## config.mk

```make
export PLATFORM = ihp-sg13g2
export DESIGN_NAME = gpio_port_ctrl_flat
export DESIGN_NICKNAME = d
export VERILOG_FILES = /design/src/rtl/gpio_pkg.sv /design/src/rtl/gpio_port_ctrl_if.sv /design/src/rtl/gpio_sync_edge.sv /design/src/rtl/gpio_port_ctrl.sv /design/src/flat_wrapper.sv
export SDC_FILE = /design/constraint.sdc
export NUM_CORES = 1
export LEC_CHECK = 0
export ABC_CLOCK_PERIOD_IN_PS = 1700
export BUFFER_PORTS_ARGS = -buffer_cell sg13g2_buf_2
export CAP_MARGIN = 25
export CELL_PAD_IN_SITES_DETAIL_PLACEMENT = 1
export CELL_PAD_IN_SITES_GLOBAL_PLACEMENT = 1
export CORE_AREA = 20 20 133 136
export CTS_BUF_LIST = sg13g2_buf_4
export DETAILED_ROUTE_END_ITERATION = 10
export DIE_AREA = 0 0 153 156
export PLACE_DENSITY_LB_ADDON = 0.1
export SYNTH_ARGS = -nofsm -noshare
export SYNTH_HDL_FRONTEND = slang
export SYNTH_HIERARCHICAL = 1
export SYNTH_SLANG_ARGS = --single-unit
```

## constraint.sdc

```tcl
create_clock -name clk -period 1.7 [get_ports clk]
set_input_delay 0.34 -clock clk [delete_from_list [all_inputs] [get_ports clk]]
set_output_delay 0.34 -clock clk [all_outputs]
set_load 0.03 [all_outputs]
```

## src/rtl/gpio_pkg.sv

```systemverilog
// Shared register map and CTRL layout for the GPIO port controller.
package gpio_pkg;

    localparam logic [2:0] GPIO_OFS_OUT_LO  = 3'd0;
    localparam logic [2:0] GPIO_OFS_OUT_HI  = 3'd1;
    localparam logic [2:0] GPIO_OFS_CTRL    = 3'd2;
    localparam logic [2:0] GPIO_OFS_IN_LO   = 3'd3;
    localparam logic [2:0] GPIO_OFS_IN_HI   = 3'd4;
    localparam logic [2:0] GPIO_OFS_EDGE_LO = 3'd5;
    localparam logic [2:0] GPIO_OFS_EDGE_HI = 3'd6;
    localparam logic [2:0] GPIO_OFS_RSVD    = 3'd7;

    localparam int GPIO_CTRL_T        = 0;
    localparam int GPIO_CTRL_IRQ_EN   = 1;
    localparam int GPIO_CTRL_ANY_EDGE = 2;

    localparam logic [7:0] GPIO_CTRL_RST = 8'h01;

    // W1C mask for a write to one of the EDGE registers; zero for any other offset.
    function automatic logic [15:0] gpio_w1c_mask(input logic [2:0] ofs, input logic [7:0] dat);
        logic [15:0] m;
        m = '0;
        if (ofs == GPIO_OFS_EDGE_LO) m = {8'h00, dat};
        if (ofs == GPIO_OFS_EDGE_HI) m = {dat, 8'h00};
        return m;
    endfunction

endpackage

```

## src/rtl/gpio_port_ctrl_if.sv

```systemverilog
// KCPSM port bus: the CPU side is the master, the GPIO register block the slave.
interface gpio_port_ctrl_if;
    logic [7:0] port_id;
    logic       write_strobe;
    logic       read_strobe;
    logic [7:0] out_port;
    logic [7:0] in_port;
    logic       interrupt;

    modport master (output port_id, write_strobe, read_strobe, out_port,
                    input  in_port, interrupt);
    modport slave  (input  port_id, write_strobe, read_strobe, out_port,
                    output in_port, interrupt);
endinterface

```

## src/rtl/gpio_sync_edge.sv

```systemverilog
// 2-flop pin synchronizer; with GPIO_EDGE_IRQ_EN also prev register, priming counter and edge detect.
// sync is 2 cycles behind the pins; edge_det is combinational on sync vs prev.
module gpio_sync_edge (
    input  logic        clk,
    input  logic        reset,
    input  logic [15:0] pins,
    output logic [15:0] sync
`ifdef GPIO_EDGE_IRQ_EN
    ,
    input  logic        any_edge,
    output logic [15:0] edge_det
`endif
);

    logic [15:0] meta_q, meta_d;
    logic [15:0] sync_q, sync_d;

    always_comb begin
        meta_d = pins;
        sync_d = meta_q;
    end

    always_ff @(posedge clk or posedge reset) begin
        if (reset) begin
            meta_q <= '0;
            sync_q <= '0;
        end else begin
            meta_q <= meta_d;
            sync_q <= sync_d;
        end
    end

    assign sync = sync_q;

`ifdef GPIO_EDGE_IRQ_EN
    logic [15:0] prev_q, prev_d;
    logic [1:0]  cnt_q, cnt_d;
    logic        primed_q, primed_d;
    logic [15:0] raw_edge;

    // primed rises on the third edge after reset, when prev finally holds real pin data.
    always_comb begin
        prev_d   = sync_q;
        cnt_d    = cnt_q;
        primed_d = primed_q;
        if (!primed_q) begin
            cnt_d    = cnt_q + 2'd1;
            primed_d = (cnt_q == 2'd2);
        end
        raw_edge = any_edge ? (sync_q ^ prev_q) : (sync_q & ~prev_q);
        edge_det = primed_q ? raw_edge : '0;
    end

    always_ff @(posedge clk or posedge reset) begin
        if (reset) begin
            prev_q   <= '0;
            cnt_q    <= '0;
            primed_q <= 1'b0;
        end else begin
            prev_q   <= prev_d;
            cnt_q    <= cnt_d;
            primed_q <= primed_d;
        end
    end
`endif

endmodule

```

## src/rtl/gpio_port_ctrl.sv

```systemverilog
// KCPSM port-mapped controller for a 16-bit tristate pin buffer; edge flags and interrupt only with GPIO_EDGE_IRQ_EN.
// in_port is registered (1 cycle after port_id); writes take effect on the strobe edge; no backpressure.
module gpio_port_ctrl
    import gpio_pkg::*;
#(
    parameter logic [7:0] BASE_ADDR = 8'h10
) (
    input  logic             clk,
    input  logic             reset,
    gpio_port_ctrl_if.slave  bus,
    output logic [15:0]      gpio_i,
    output logic             gpio_t,
    input  logic [15:0]      gpio_o
);

`ifdef GPIO_EDGE_IRQ_EN
    localparam logic [7:0] CTRL_WMASK = 8'h07;
`else
    localparam logic [7:0] CTRL_WMASK = 8'h01;
`endif

    logic        hit, wr, rd_lo;
    logic [2:0]  ofs;
    logic [15:0] sync;

    logic [7:0]  lo_q, lo_d;
    logic [15:0] gpio_i_q, gpio_i_d;
    logic [7:0]  ctrl_q, ctrl_d;
    logic [7:0]  hi_snap_q, hi_snap_d;
    logic [7:0]  in_port_q, in_port_d;

    assign hit   = (bus.port_id[7:3] == BASE_ADDR[7:3]);
    assign ofs   = bus.port_id[2:0];
    assign wr    = bus.write_strobe & hit;
    assign rd_lo = bus.read_strobe & hit & (ofs == GPIO_OFS_IN_LO);

`ifdef GPIO_EDGE_IRQ_EN
    logic [15:0] edge_det;
    logic [15:0] flags_q, flags_d;
    logic        irq_q, irq_d;
    logic [15:0] clr_mask;

    gpio_sync_edge u_sync (
        .clk      (clk),
        .reset    (reset),
        .pins     (gpio_o),
        .sync     (sync),
        .any_edge (ctrl_q[GPIO_CTRL_ANY_EDGE]),
        .edge_det (edge_det)
    );

    // Set beats clear when a new edge and a W1C hit the same bit together.
    always_comb begin
        clr_mask = wr ? gpio_w1c_mask(ofs, bus.out_port) : '0;
        flags_d  = (flags_q & ~clr_mask) | edge_det;
        irq_d    = ctrl_q[GPIO_CTRL_IRQ_EN] & (|flags_q);
    end

    always_ff @(posedge clk or posedge reset) begin
        if (reset) begin
            flags_q <= '0;
            irq_q   <= 1'b0;
        end else begin
            flags_q <= flags_d;
            irq_q   <= irq_d;
        end
    end

    assign bus.interrupt = irq_q;
`else
    gpio_sync_edge u_sync (
        .clk   (clk),
        .reset (reset),
        .pins  (gpio_o),
        .sync  (sync)
    );

    assign bus.interrupt = 1'b0;
`endif

    always_comb begin
        lo_d      = lo_q;
        gpio_i_d  = gpio_i_q;
        ctrl_d    = ctrl_q;
        hi_snap_d = hi_snap_q;
        in_port_d = '0;

        // OUT_HI commits both bytes at once so the pins never show a half-updated word.
        if (wr) begin
            case (ofs)
                GPIO_OFS_OUT_LO: lo_d     = bus.out_port;
                GPIO_OFS_OUT_HI: gpio_i_d = {bus.out_port, lo_q};
                GPIO_OFS_CTRL:   ctrl_d   = bus.out_port & CTRL_WMASK;
                default: ;
            endcase
        end

        if (rd_lo) hi_snap_d = sync[15:8];

        if (hit) begin
            case (ofs)
                GPIO_OFS_OUT_LO:  in_port_d = lo_q;
                GPIO_OFS_OUT_HI:  in_port_d = gpio_i_q[15:8];
                GPIO_OFS_CTRL:    in_port_d = ctrl_q;
                GPIO_OFS_IN_LO:   in_port_d = sync[7:0];
                GPIO_OFS_IN_HI:   in_port_d = hi_snap_q;
`ifdef GPIO_EDGE_IRQ_EN
                GPIO_OFS_EDGE_LO: in_port_d = flags_q[7:0];
                GPIO_OFS_EDGE_HI: in_port_d = flags_q[15:8];
`endif
                default:          in_port_d = '0;
            endcase
        end
    end

    always_ff @(posedge clk or posedge reset) begin
        if (reset) begin
            lo_q      <= '0;
            gpio_i_q  <= '0;
            ctrl_q    <= GPIO_CTRL_RST;
            hi_snap_q <= '0;
            in_port_q <= '0;
        end else begin
            lo_q      <= lo_d;
            gpio_i_q  <= gpio_i_d;
            ctrl_q    <= ctrl_d;
            hi_snap_q <= hi_snap_d;
            in_port_q <= in_port_d;
        end
    end

    assign gpio_i      = gpio_i_q;
    assign gpio_t      = ctrl_q[GPIO_CTRL_T];
    assign bus.in_port = in_port_q;

endmodule

```

## src/flat_wrapper.sv

```systemverilog
// flat-port wrapper written by rule: the top's interface ports become plain ports
module gpio_port_ctrl_flat import gpio_pkg::*;
#(
    parameter logic [7:0] BASE_ADDR = 8'h10
)
  (clk, reset, gpio_i, gpio_t, gpio_o, bus_port_id, bus_write_strobe, bus_read_strobe, bus_out_port, bus_in_port, bus_interrupt);
  gpio_port_ctrl_if bus_i ();
  input  logic clk;
  input  logic reset;
  output logic [15:0] gpio_i;
  output logic gpio_t;
  input  logic [15:0] gpio_o;
  input wire logic [$bits(bus_i.port_id)-1:0] bus_port_id;
  input wire logic [$bits(bus_i.write_strobe)-1:0] bus_write_strobe;
  input wire logic [$bits(bus_i.read_strobe)-1:0] bus_read_strobe;
  input wire logic [$bits(bus_i.out_port)-1:0] bus_out_port;
  output wire logic [$bits(bus_i.in_port)-1:0] bus_in_port;
  output wire logic [$bits(bus_i.interrupt)-1:0] bus_interrupt;
  assign bus_i.port_id = bus_port_id;
  assign bus_i.write_strobe = bus_write_strobe;
  assign bus_i.read_strobe = bus_read_strobe;
  assign bus_i.out_port = bus_out_port;
  assign bus_in_port = bus_i.in_port;
  assign bus_interrupt = bus_i.interrupt;
  gpio_port_ctrl #(.BASE_ADDR(BASE_ADDR)) u_core (.clk(clk), .reset(reset), .bus(bus_i), .gpio_i(gpio_i), .gpio_t(gpio_t), .gpio_o(gpio_o));
endmodule
```

# Word-level counts from Yosys, hierarchy flattened
# Cells that the tools add are included.
# word_totals
wordCells,21
reg_bits,73
memories,0
output_inout_bits,26
rom_bits,0
mem_bits_rw,0
latch_bits,0
in_bits,36
# classes
magnitude_cmp,0
n_bitwise,3
add_sub_neg,0
reduce_logical,4
n_mul,0
div_mod_pow,0
n_eq_ne,5
n_shift,0
n_mux,2
# ops
op,count
$pmux 8 s5,1
$mux 8,1
$eq 3x2->1 const B,2
$reduce_and 2->1,3
$eq 5x2->1 const B,1
$and 1x1->1,3
$eq 3x1->1 const B,1
$eq 3x3->1 const B,1
$logic_not 3->1,1

# Longest topological paths before layout
# Gate-level depths: netlist (run 1).
# depth
word_depth,3
ltp_mapped,7
mapped_depth_nobuf,4

# By module
# The synthesis (run 1) kept the hierarchy.
# by_module_without_submodules
mod,cells_each,area_per_inst_um2,instances
gpio_port_ctrl,144,3438.3,1
gpio_sync_edge,33,1574.9,1

# Worst setup path after synthesis (run 1)
# OpenSTA, ideal clock, no wires.
# synth_path
path_kind,in2reg
start,input port bus_port_id[3]
end,"register u_core.gpio_i_q[8], in the netlist u_core/gpio_i[8]"
path_slack_ns,0.492
required_ns,1.577
n_path_buf,2
path_stages,6
t_arrival_ns,1.086
path_cell_list,nand2b_2 nor4_2 and4_1 buf_8 buf_16 mux2_1
# synth_via
elab_chain_len,3
# synth_rtl
element,line_no,source
"start, declared",flat_wrapper.sv:13,input wire logic [$bits(bus_i.port_id)-1:0] bus_port_id;
$eq 5x2->1,gpio_port_ctrl.sv:32,assign hit = (bus.port_id[7:3] == BASE_ADDR[7:3]);
$and 1x1->1,gpio_port_ctrl.sv:34,assign wr = bus.write_strobe & hit;
$reduce_and 2->1 (no line),--,
"end signal, assigned",gpio_port_ctrl.sv:125,gpio_i_q <= gpio_i_d;
"end, declared",gpio_port_ctrl.sv:27,"logic [15:0] gpio_i_q, gpio_i_d;"
# No other way between the ends.
# A chain may end at the register's enable or synchronous reset.

# Final worst setup path (run 1)
# layout_path
start,input port bus_port_id[3]
end,"register u_core.gpio_i_q[9], in the netlist u_core/gpio_i[9]"
# The elaborated chain is that of the path after synthesis.

==> results.md, run 1 <==
* Status: finished with violations
* Failing checks: max-fanout violations
* Die Y at 156 um
* Share of cells above drive strength 1 at 0.347
* Final hold violation count at 0
* Top cells by count, synth: dfrbpq_1 (73), mux2_1 (28), nand3b_1 (16)
* Mapped Nets at 213
* DRC errors left at 0
* Pint at 2.80 mW
* Routed wl Metal3 at 3870 um
* Iteration-0 DRC Markers at 53
* Total Routing Usage GR at 0.0544
* Vias at 1640
* Diode count at 0
* CTS buffer count at 17
* Core Region at 0.0124 sq mm
* First-pass GRT wire length at 13700 um
* TritonCTS clock tree: built
* Reg area at 0.00358 sq mm
* Synth area leader: dfrbpq_1
* Clock Power Share at 0.233
* Worst Tran Pin Value at 0.296 ns
* Vias in the first global route at 1820
* Cell Pwr Density at 561 mW/mm^2
* Sinks on Clock Net at 73
* Initial antenna violation count at 0
* Filler cell count at 771
* Switch share at 0.145
* HPWL Detailed at 6960 um
* Postcts setup bufs at 0
* Setup_tns at 0 ns
* Yosys cell types at 26
* Starting Density at 0.405
* Grt total ovfl at 0
* Most common flop cell mapped by yosys: dfrbpq_1
* Nets@finish at 299
* Max-fanout violation count at 1
* Post-Route WL at 9030 um
* Yosys reg bits at 73
* Via/cell ratio at 6.12
* FMAX at 0.837 GHz
* Tap cells at 0
* Area Growth Syn to Fin at 16.6%
* Die width at 153 um
* Root buf cell: buf_4
* Switch Pwr at 477 uW
* Comb pwr share at 0.040
* Critical path data required time at 1.87 ns
* P_leak at 421 nW
* Footprint of the multi-input gates at 0.00123 sq mm
* Drt pass-1 iters at 4
* Syn Std Cell Area at 0.00501 sq mm
* Tightest Hold Check Type: primary input to flip-flop
* Port Buffers at 60
* Arr. time, crit path at 1.37 ns
* Die Area at 0.0239 sq mm
* Hold buffers post-CTS at 0
* Worst skew pair latency at 0.29 ns
* DRT antenna net count at 0
* Crit Path Category: primary input to flip-flop
* Register share of total power at 0.727
* Area share of the largest cell type after synthesis at 0.713
* Ports at 62
* Fin crit period at 1.20 ns
* Placed cell count at 244
* Critical Path End Type: flip-flop
* Startpoint Class: primary input
* Maxcap violations at 0
* Largest net degree at the start of global routing at 17
* Fin cells at 268
* Max VDD drop at 0.00328 V
* DR WL Metal4 at 167 um
* Average size of a mapped cell at 28.3 sq um
* Setup Skew at 0.00869 ns
* Wl on Metal2 at 4980 um
* Placer congestion estimate at 0.498
* Clock buffer depth at 2
* Most frequent cell after synthesis: dfrbpq_1
* Final Max Slew Viols at 0
* Syn Inst Count at 177
* Setup violations, final at 0
* Post-CTS resize count at 0
* Yosys Warn Count at 5
* Sequential share of the synthesized area at 0.713
* Clock input transition at the sequential cells of the worst setup and hold paths at 0.04 ns
* DR WL/cell at 33.7 um
* H-tree Lvls at 4
* Synth area leaders: dfrbpq_1 (71%), mux2_1 (10%), nand3b_1 (4.1%)
* Crit path max fanout at 6
* Reg2reg setup slack at 1.00 ns
* Num rows at 29
* Slew headroom at 0.882
* Crit share post-route at 0.703
* RSZ-0062 raised after global routing: no
-- final cells by class --
type,instances,area share
clock inverter,7,0.00652
clock buffer,17,0.0422
sequential,73,0.612
multi-input combinational,86,0.211
tie,1,0.00124
timing repair buffer,79,0.123
inverter,5,0.00496
-- flip-flops by register name (all words and copies together), names as in the netlist --
signal,cells
u_core/bus.in_port,8
u_core/ctrl_q,1
u_core/gpio_i,16
u_core/hi_snap_q,8
u_core/lo_q,8
u_core/u_sync/meta_q,16
u_core/u_sync/sync,16
-- logic make-up after synthesis --
family | Yosys count | synth area share
muxes | 34 | 0.125
and+or+nand+nor | 36 | 0.0829
AOI/OAI and AO/OA | 16 | 0.0376
other | 1 | 0.00145
DFF | 73 | 0.713
buffers and inverters | 17 | 0.0394
-- worst max-delay path, stage by stage --
cell and delay, ns:
buf_2 0.06, nand2b_2 0.10, nor4_2 0.17, and4_1 0.34, buf_1 0.18, mux2_1 0.18
-- through the flow --
step	area, sq um	setup WS [ns]	total power, mW	utilization	hold slack (ns)
global placement	5560	0.245	2.54	0.450	0.184
global route	5850	0.454	3.39	0.473	0.102
detailed placement	5560	0.188	2.55	0.450	0.185
finish	5850	0.505	3.28	0.473	0.142
CTS	5850	0.491	3.31	0.473	0.125
floorplan	5010	0.438	2.48	-	0.184
-- power by group through the flow --
stage	logic [mW]	registers, mW	clock network (mW)
4_1_cts	0.135	2.39	0.789
6_report	0.133	2.39	0.764
3_5_place_dp	0.134	2.41	0
3_3_place_gp	0.130	2.41	0
2_1_floorplan	0.0653	2.41	0
5_1_grt	0.145	2.39	0.857
-- path summary, 6_finish.rpt --
check,cells after the start,from,end
max,6,bus_port_id[3],u_core/gpio_i[9]
min,1,gpio_o[6],u_core/u_sync/meta_q[6]
max reg2reg,4,u_core/hi_snap_q[6],u_core/bus.in_port[6]
min reg2reg,0,u_core/u_sync/meta_q[0],u_core/u_sync/sync[0]
max in group asynchronous,3,reset,u_core/gpio_i[0]
min in group asynchronous,2,reset,u_core/u_sync/sync[12]
-- placed cells by master (no fill, tap or decap) --
cell type,instances
or4_2,1
inv_2,1
a221oi_1,8
buf_1,15
buf_8,2
and2_1,1
nor2b_1,1
and3_1,1
a21oi_1,8
buf_2,62
mux2_1,28
inv_1,11
dfrbpq_1,73
nand3_1,1
nor4_2,1
mux2_2,6
buf_4,17
and4_1,1
nor2_1,9
nand4_1,1
nor3_2,1
nand3b_1,16
nor2b_2,1
nand2b_2,1
tielo,1
-- routing by layer --
| layer | global-route usage | part of all wire | vias up |
|---|---|---|---|
| Metal2 | 0.139 | 0.55 | 740 |
| Metal1 | - | - | 866 |
| Metal3 | 0.0855 | 0.43 | 30 |
| Metal4 | 0 | 0.018 | 4 |
| Metal5 | 0 | 0.0014 | - |
Power figures use the tool's default switching activity.
==> inputs of run 2 (changes only) <==
--- a/config.mk
+++ b/config.mk
@@ -5,15 +5,16 @@
 export SDC_FILE = /design/constraint.sdc
 export NUM_CORES = 1
 export LEC_CHECK = 0
-export ABC_CLOCK_PERIOD_IN_PS = 1700
+export ABC_AREA = 1
+export ABC_CLOCK_PERIOD_IN_PS = 1020
 export BUFFER_PORTS_ARGS = -buffer_cell sg13g2_buf_2
 export CAP_MARGIN = 25
 export CELL_PAD_IN_SITES_DETAIL_PLACEMENT = 1
 export CELL_PAD_IN_SITES_GLOBAL_PLACEMENT = 1
-export CORE_AREA = 20 20 133 136
+export CORE_AREA = 20 20 134 137
 export CTS_BUF_LIST = sg13g2_buf_4
 export DETAILED_ROUTE_END_ITERATION = 10
-export DIE_AREA = 0 0 153 156
+export DIE_AREA = 0 0 154 157
 export PLACE_DENSITY_LB_ADDON = 0.1
 export SYNTH_ARGS = -nofsm -noshare
 export SYNTH_HDL_FRONTEND = slang
==> constraint.sdc (replaced) <==
create_clock -name clk -period 1.02 [get_ports clk]
set_input_delay 0.204 -clock clk [delete_from_list [all_inputs] [get_ports clk]]
set_output_delay 0.204 -clock clk [all_outputs]
set_load 0.03 [all_outputs]
==> run 2 against run 1 <==
Sequential power rose by 65%. Critical path type is now flip-flop to primary output. The run still ends with max-fanout violations unresolved. Wire length fell by 1.2%. Critical path depth fell by 4. Largest power group unchanged. Combinational power rose by 98%. Die area rose by 1.3%.
==> results.md, run 2 <==
* Tap cells at 0
* DR WL/cell at 23.3 um
* WHS at 0.104 ns
* Maxcap violations at 0
* DRC errors left at 0
* Commonest non-fill, non-tap cells in the layout: dfrbpq_1 (73), buf_2 (67), nand2_1 (54), nand3_1 (30), a21oi_1 (28)
* Fin crit period at 0.842 ns
* Area share of the largest cell type after synthesis at 0.702
* Synth area leaders: dfrbpq_1 (70%), nand2_1 (7.7%), nand3_1 (5.3%)
* TritonCTS clock tree: built
* Final hold violation count at 0
* Post-CTS resize count at 0
* Num rows at 30
* Synth area leader: dfrbpq_1
* Max-fanout violation count at 1
* Average size of a mapped cell at 19.8 sq um
* Core Region at 0.0129 sq mm
* Dpl cell area at 0.00587 sq mm
* CP Cell Sequence: inv_1 -> buf_2
* Reg2reg setup slack at 0.38 ns
* Total Routing Usage GR at 0.0542
* Clock input transition at the sequential cells of the worst setup and hold paths at 0.04 ns
* Min-Delay Path Depth at 3
* R2R Path Start: u_core/ctrl_q[0]
* Port Buffers at 60
* Placed cell count at 343
* CP delay by family, top: flip-flops
* Die Y at 157 um
* DRT antenna net count at 0
* Die Area at 0.0242 sq mm
* Routed wl Metal3 at 3790 um
* Critical path data required time at 0.82 ns
* Ports at 62
* Hold Crit Start: bus_out_port[3]
* First-pass GRT wire length at 14300 um
* CTS buffer count at 17
* Via/cell ratio at 5.22
* Die width at 154 um
* Yosys cell types at 21
* Most frequent cell after synthesis: dfrbpq_1
* Diode count at 0
* Slew headroom at 0.909
* Critical Path End Type: primary output
* Nets@finish at 414
* Most common cell after layout, fill and taps aside: dfrbpq_1
* Crit Path Category: flip-flop to primary output
* Most common flop cell mapped by yosys: dfrbpq_1
* Vias at 1999
* Status: finished with violations
* Largest stage delay, worst path at 0.19 ns
* Startpoint Class: flip-flop
* Setup Skew at 0.00536 ns
* Yosys reg bits at 73
* Worst skew pair latency at 0.28 ns
* Cell Pwr Density at 851 mW/mm^2
* Mapped Nets at 294
* Vias in the first global route at 2222
* Post-Route WL at 8920 um
* Cell area after layout at 0.00642 sq mm
* Tightest Hold Check Type: primary input to flip-flop
* Crit Reg-Reg Endpoint: u_core/bus.in_port[0]
* Levels on crit path at 2
* Iteration-0 DRC Markers at 69
* Yosys Warn Count at 5
* Worst path bufs/invs at 2
* Final WS setup at 0.178 ns
* Root buf cell: buf_4
* Starting Density at 0.395
* Setup violations, final at 0
* FMAX at 1.19 GHz
* Crit path max fanout at 2
* Fin cells at 383
* Share of cells above drive strength 1 at 0.269
* RSZ-0062 raised after global routing: no
* Drt pass-1 iters at 4
* Largest net degree at the start of global routing at 17
* Max VDD drop at 0.00823 V
* Syn Inst Count at 258
* Final Power at 5.46 mW
* Final Max Slew Viols at 0
* H-tree Lvls at 4
* Worst Tran Pin Value at 0.228 ns
* Area Growth Syn to Fin at 25.9%
* Failing checks: max-fanout violations
* Initial antenna violation count at 0
* Grt total ovfl at 0
* Setup_tns at 0 ns
* HPWL Detailed at 7010 um
* Syn Std Cell Area at 0.00510 sq mm
* Sinks on Clock Net at 73
* Worst R2R Path Depth at 5
* Crit share post-route at 0.825
* Dpl ws at -0.0126 ns
* DR WL Metal4 at 139 um
* Wl on Metal2 at 5000 um
* P_leak at 414 nW
* Sequential share of the synthesized area at 0.702
* Slowest CP cell: dfrbpq_1
* Placer congestion estimate at 0.488
* Arr. time, crit path at 0.64 ns
* Top cells by count, synth: dfrbpq_1 (73), nand2_1 (54), nand3_1 (30)
* Core Util, Final at 0.497
* Worst hold endpoint: u_core/gpio_i[11]
* Clock buffer depth at 2
[run 2: cell types whose count changed after synthesis, sizes merged, moves of 2 or more]
cell and change:
a21oi +20, a221oi -8, buf -2, inv +17
mux2 -34, nand2 +57, nand2b +2, nand3 +29
nand3b -16, nor2 +16, nor3 +2
[run 2: area by class of cell]
type                       instances  area, sq um
fill                             832         6480
clock buffer                      17          247
clock inverter                     7         38.1
tie                                1         7.26
inverter                          22          125
sequential                        73         3580
timing repair buffer             111         1140
multi-input combinational        152         1280
[run 2: what timing repair did]
action | 4_1_cts | 5_1_grt
hold buffers | 16 | 0
endpoints found under the hold margin | 16 | 0
setup buffers | 0 | 0
[run 2: power breakdown]
part	total, mW	internal [mW]	switching, mW
sequential	3.94	3.91	0.0259
combinational	0.264	0.126	0.138
clock	1.26	0.626	0.632
total	5.46	4.66	0.796
[run 2: metal layers]
layer	vias to the layer above	GRT usage	share of wire
Metal1	1131	-	-
Metal2	854	0.142	0.56
Metal3	14	0.0826	0.42
Metal4	0	0	0.016
Metal5	-	0	0
[run 2: kinds of logic after synthesis]
kind of cell / count (synthesis) / share of synthesized area
buf+inv: 32 / 0.0456
simple gates: 123 / 0.200
other cells: 1 / 0.00142
flops: 73 / 0.702
compound gates: 29 / 0.0516
[run 2: worst min-delay path, delay by kind of cell]
family,cells,cell delay (ns)
buffers and inverters,1,0.06
and+or+nand+nor,2,0.08
[run 2: how the worst max path moves through the flow]
stage | start | end | slack, ns
CTS | u_core/ctrl_q[0] | gpio_t | 0.16
detailed placement | bus_port_id[0] | u_core/gpio_i[12] | -0.01
finish | u_core/ctrl_q[0] | gpio_t | 0.18
global placement | bus_port_id[0] | u_core/bus.in_port[3] | 0.03
global route | u_core/ctrl_q[0] | gpio_t | 0.11
floorplan | bus_port_id[7] | u_core/gpio_i[9] | 0.12
==> inputs of run 3 (changes only) <==
--- a/config.mk
+++ b/config.mk
@@ -5,16 +5,16 @@
 export SDC_FILE = /design/constraint.sdc
 export NUM_CORES = 1
 export LEC_CHECK = 0
-export ABC_AREA = 1
-export ABC_CLOCK_PERIOD_IN_PS = 1020
+export ABC_AREA = 0
+export ABC_CLOCK_PERIOD_IN_PS = 800
 export BUFFER_PORTS_ARGS = -buffer_cell sg13g2_buf_2
 export CAP_MARGIN = 25
 export CELL_PAD_IN_SITES_DETAIL_PLACEMENT = 1
 export CELL_PAD_IN_SITES_GLOBAL_PLACEMENT = 1
-export CORE_AREA = 20 20 134 137
+export CORE_AREA = 20 20 133 136
 export CTS_BUF_LIST = sg13g2_buf_4
 export DETAILED_ROUTE_END_ITERATION = 10
-export DIE_AREA = 0 0 154 157
+export DIE_AREA = 0 0 153 156
 export PLACE_DENSITY_LB_ADDON = 0.1
 export SYNTH_ARGS = -nofsm -noshare
 export SYNTH_HDL_FRONTEND = slang
==> constraint.sdc (replaced) <==
create_clock -name clk -period 0.8 [get_ports clk]
set_input_delay 0.16 -clock clk [delete_from_list [all_inputs] [get_ports clk]]
set_output_delay 0.16 -clock clk [all_outputs]
set_load 0.03 [all_outputs]
==> run 3 against run 2 <==
The run ends with max-fanout violations, negative setup slack unresolved. Combinational power increased by 54%. Wire length up 6.2%. Via count decreased by 11%. Critical path type is now primary input to flip-flop. Largest cell class unchanged.
==> results.md, run 3 (synthesis results as in run 1) <==
* Worst Tran Pin Value at 0.152 ns
* Num rows at 29
* P_leak at 384 nW
* Cell Pwr Density at 1050 mW/mm^2
* DRT antenna net count at 0
* Crit share post-route at 1.03
* Diode count at 0
* Sinks on Clock Net at 73
* Min-Delay Path Depth at 2
* Comb pwr share at 0.057
* Initial antenna violation count at 0
* Total Routing Usage GR at 0.0559
* Status: finished with violations
* H-tree Lvls at 4
* Slowest CP cell: and4_2
* Die width at 153 um
* Startpoint Class: primary input
* Reg2reg setup slack at 0.07 ns
* FMAX at 1.21 GHz
* Via/cell ratio at 5.81
* Share of cells above drive strength 1 at 0.422
* Max VDD drop at 0.0113 V
* Port Buffers at 60
* Ports at 62
* CP delay by family, top: simple AND/OR/NAND/NOR gates
* Root buf cell: buf_4
* DRC errors left at 0
* Worst hold endpoint: u_core/lo_q[2]
* Worst R2R Path Depth at 5
* Switch share at 0.145
* Vias at 1789
* Failing checks: max-fanout violations, negative setup slack
* Register share of total power at 0.716
* Reg area at 0.00361 sq mm
* Grt total ovfl at 0
* Die Area at 0.0239 sq mm
* First-pass GRT wire length at 14100 um
* Post-Route WL at 9480 um
* Crit Path Category: primary input to flip-flop
* Most common cell after layout, fill and taps aside: dfrbpq_1
* R2R Path Start: u_core/gpio_i[10]
* Critical Path End Type: flip-flop
* Final Power at 7.10 mW
* Critical path data required time at 0.97 ns
* Tap cells at 0
* Largest stage delay, worst path at 0.26 ns
* Final WS setup at -0.0243 ns
* Crit path max fanout at 4
* Hold Crit Start: bus_out_port[2]
* Final Max Slew Viols at 0
* Worst path bufs/invs at 2
* Largest net degree at the start of global routing at 17
* Nets@finish at 339
* Core Region at 0.0124 sq mm
* Filler cell count at 724
* Drt pass-1 iters at 4
* Setup Skew at 0.00645 ns
* Clock input transition at the sequential cells of the worst setup and hold paths at 0.04 ns
* Vias in the first global route at 1959
* Worst skew pair latency at 0.29 ns
* Max-fanout violation count at 1
* Setup violations, final at 8
* Clock Power Share at 0.227
* Commonest non-fill, non-tap cells in the layout: dfrbpq_1 (57), buf_2 (52), mux2_1 (28), buf_8 (27), buf_1 (21)
* Pint at 6.07 mW
* Iteration-0 DRC Markers at 76
* Area Growth Syn to Fin at 34.3%
* Starting Density at 0.405
* Maxcap violations at 0
* Die Y at 156 um
* CP Cell Sequence: buf_8 -> nand2b_2 -> nor4_2 -> and4_2 -> buf_2 -> mux2_2
* Final hold violation count at 0
* Placer congestion estimate at 0.518
* RSZ-0062 raised after global routing: yes
* Arr. time, crit path at 0.99 ns
* CTS buffer count at 17
* Switch Pwr at 1.03 mW
* Setup_tns at -0.0988 ns
* TritonCTS clock tree: built
* Slew headroom at 0.939
* Fin crit period at 0.824 ns
* Footprint of the multi-input gates at 0.00123 sq mm
* Tightest Hold Check Type: primary input to flip-flop
* Clock buffer depth at 2
* DR WL/cell at 30.8 um
* Crit Reg-Reg Endpoint: u_core/bus.in_port[2]
* HPWL Detailed at 7080 um
[run 3: how the worst max path moves through the flow]
stage | from | end | cells past startpoint
finish | bus_port_id[3] | u_core/gpio_i[15] | 6
global route | bus_port_id[3] | u_core/gpio_i[15] | 6
CTS | bus_port_id[3] | u_core/gpio_i[15] | 6
detailed placement | bus_port_id[3] | u_core/gpio_i[12] | 6
global placement | bus_port_id[3] | u_core/gpio_i[11] | 6
floorplan | bus_port_id[3] | u_core/gpio_i[8] | 6
[run 3: per-layer routing]
metal	vias up	track usage	wire length [um]
Metal1	944	-	-
Metal3	28	0.0837	3840
Metal4	3	0	128
Metal2	814	0.149	5500
Metal5	-	0	10
[run 3: final cells by class]
type | instances | share of cell area
clock buffers | 17 | 0.0366
multi-input cells | 86 | 0.183
inverters | 5 | 0.00539
flip-flops and latches | 73 | 0.535
clock inverters | 7 | 0.00566
tie cells | 1 | 0.00108
repair buffers | 119 | 0.233
[run 3: timing repair]
item                                   in CTS  in global routing
endpoints found under the hold margin      16                  0
setup buffers                               0                  8
resized for setup                          19                 42
setup endpoints to repair                  20                 48
pin swaps                                   0                  1
hold buffers                               16                  0
[run 3: stage by stage]
stage	instances	util	hold slack, ns	worst slack, ns	area, sq um
after detailed placement	260	0.468	0.185	-0.344	5780
after floorplan	177	-	0.184	-0.209	5110
final	308	0.545	0.0789	-0.0243	6730
after CTS	300	0.518	0.0691	-0.00496	6400
after global placement	260	0.468	0.184	-0.327	5780
after global routing	308	0.545	0.0394	-0.0401	6730
[run 3: power by group through the flow]
stage          Combinational (mW)  Sequential, mW  Clock [mW]
2_1_floorplan               0.158            5.13           0
6_report                    0.406            5.08        1.61
3_5_place_dp                0.315            5.13           0
4_1_cts                     0.374            5.08        1.66
5_1_grt                     0.436            5.09        1.81
3_3_place_gp                0.306            5.13           0
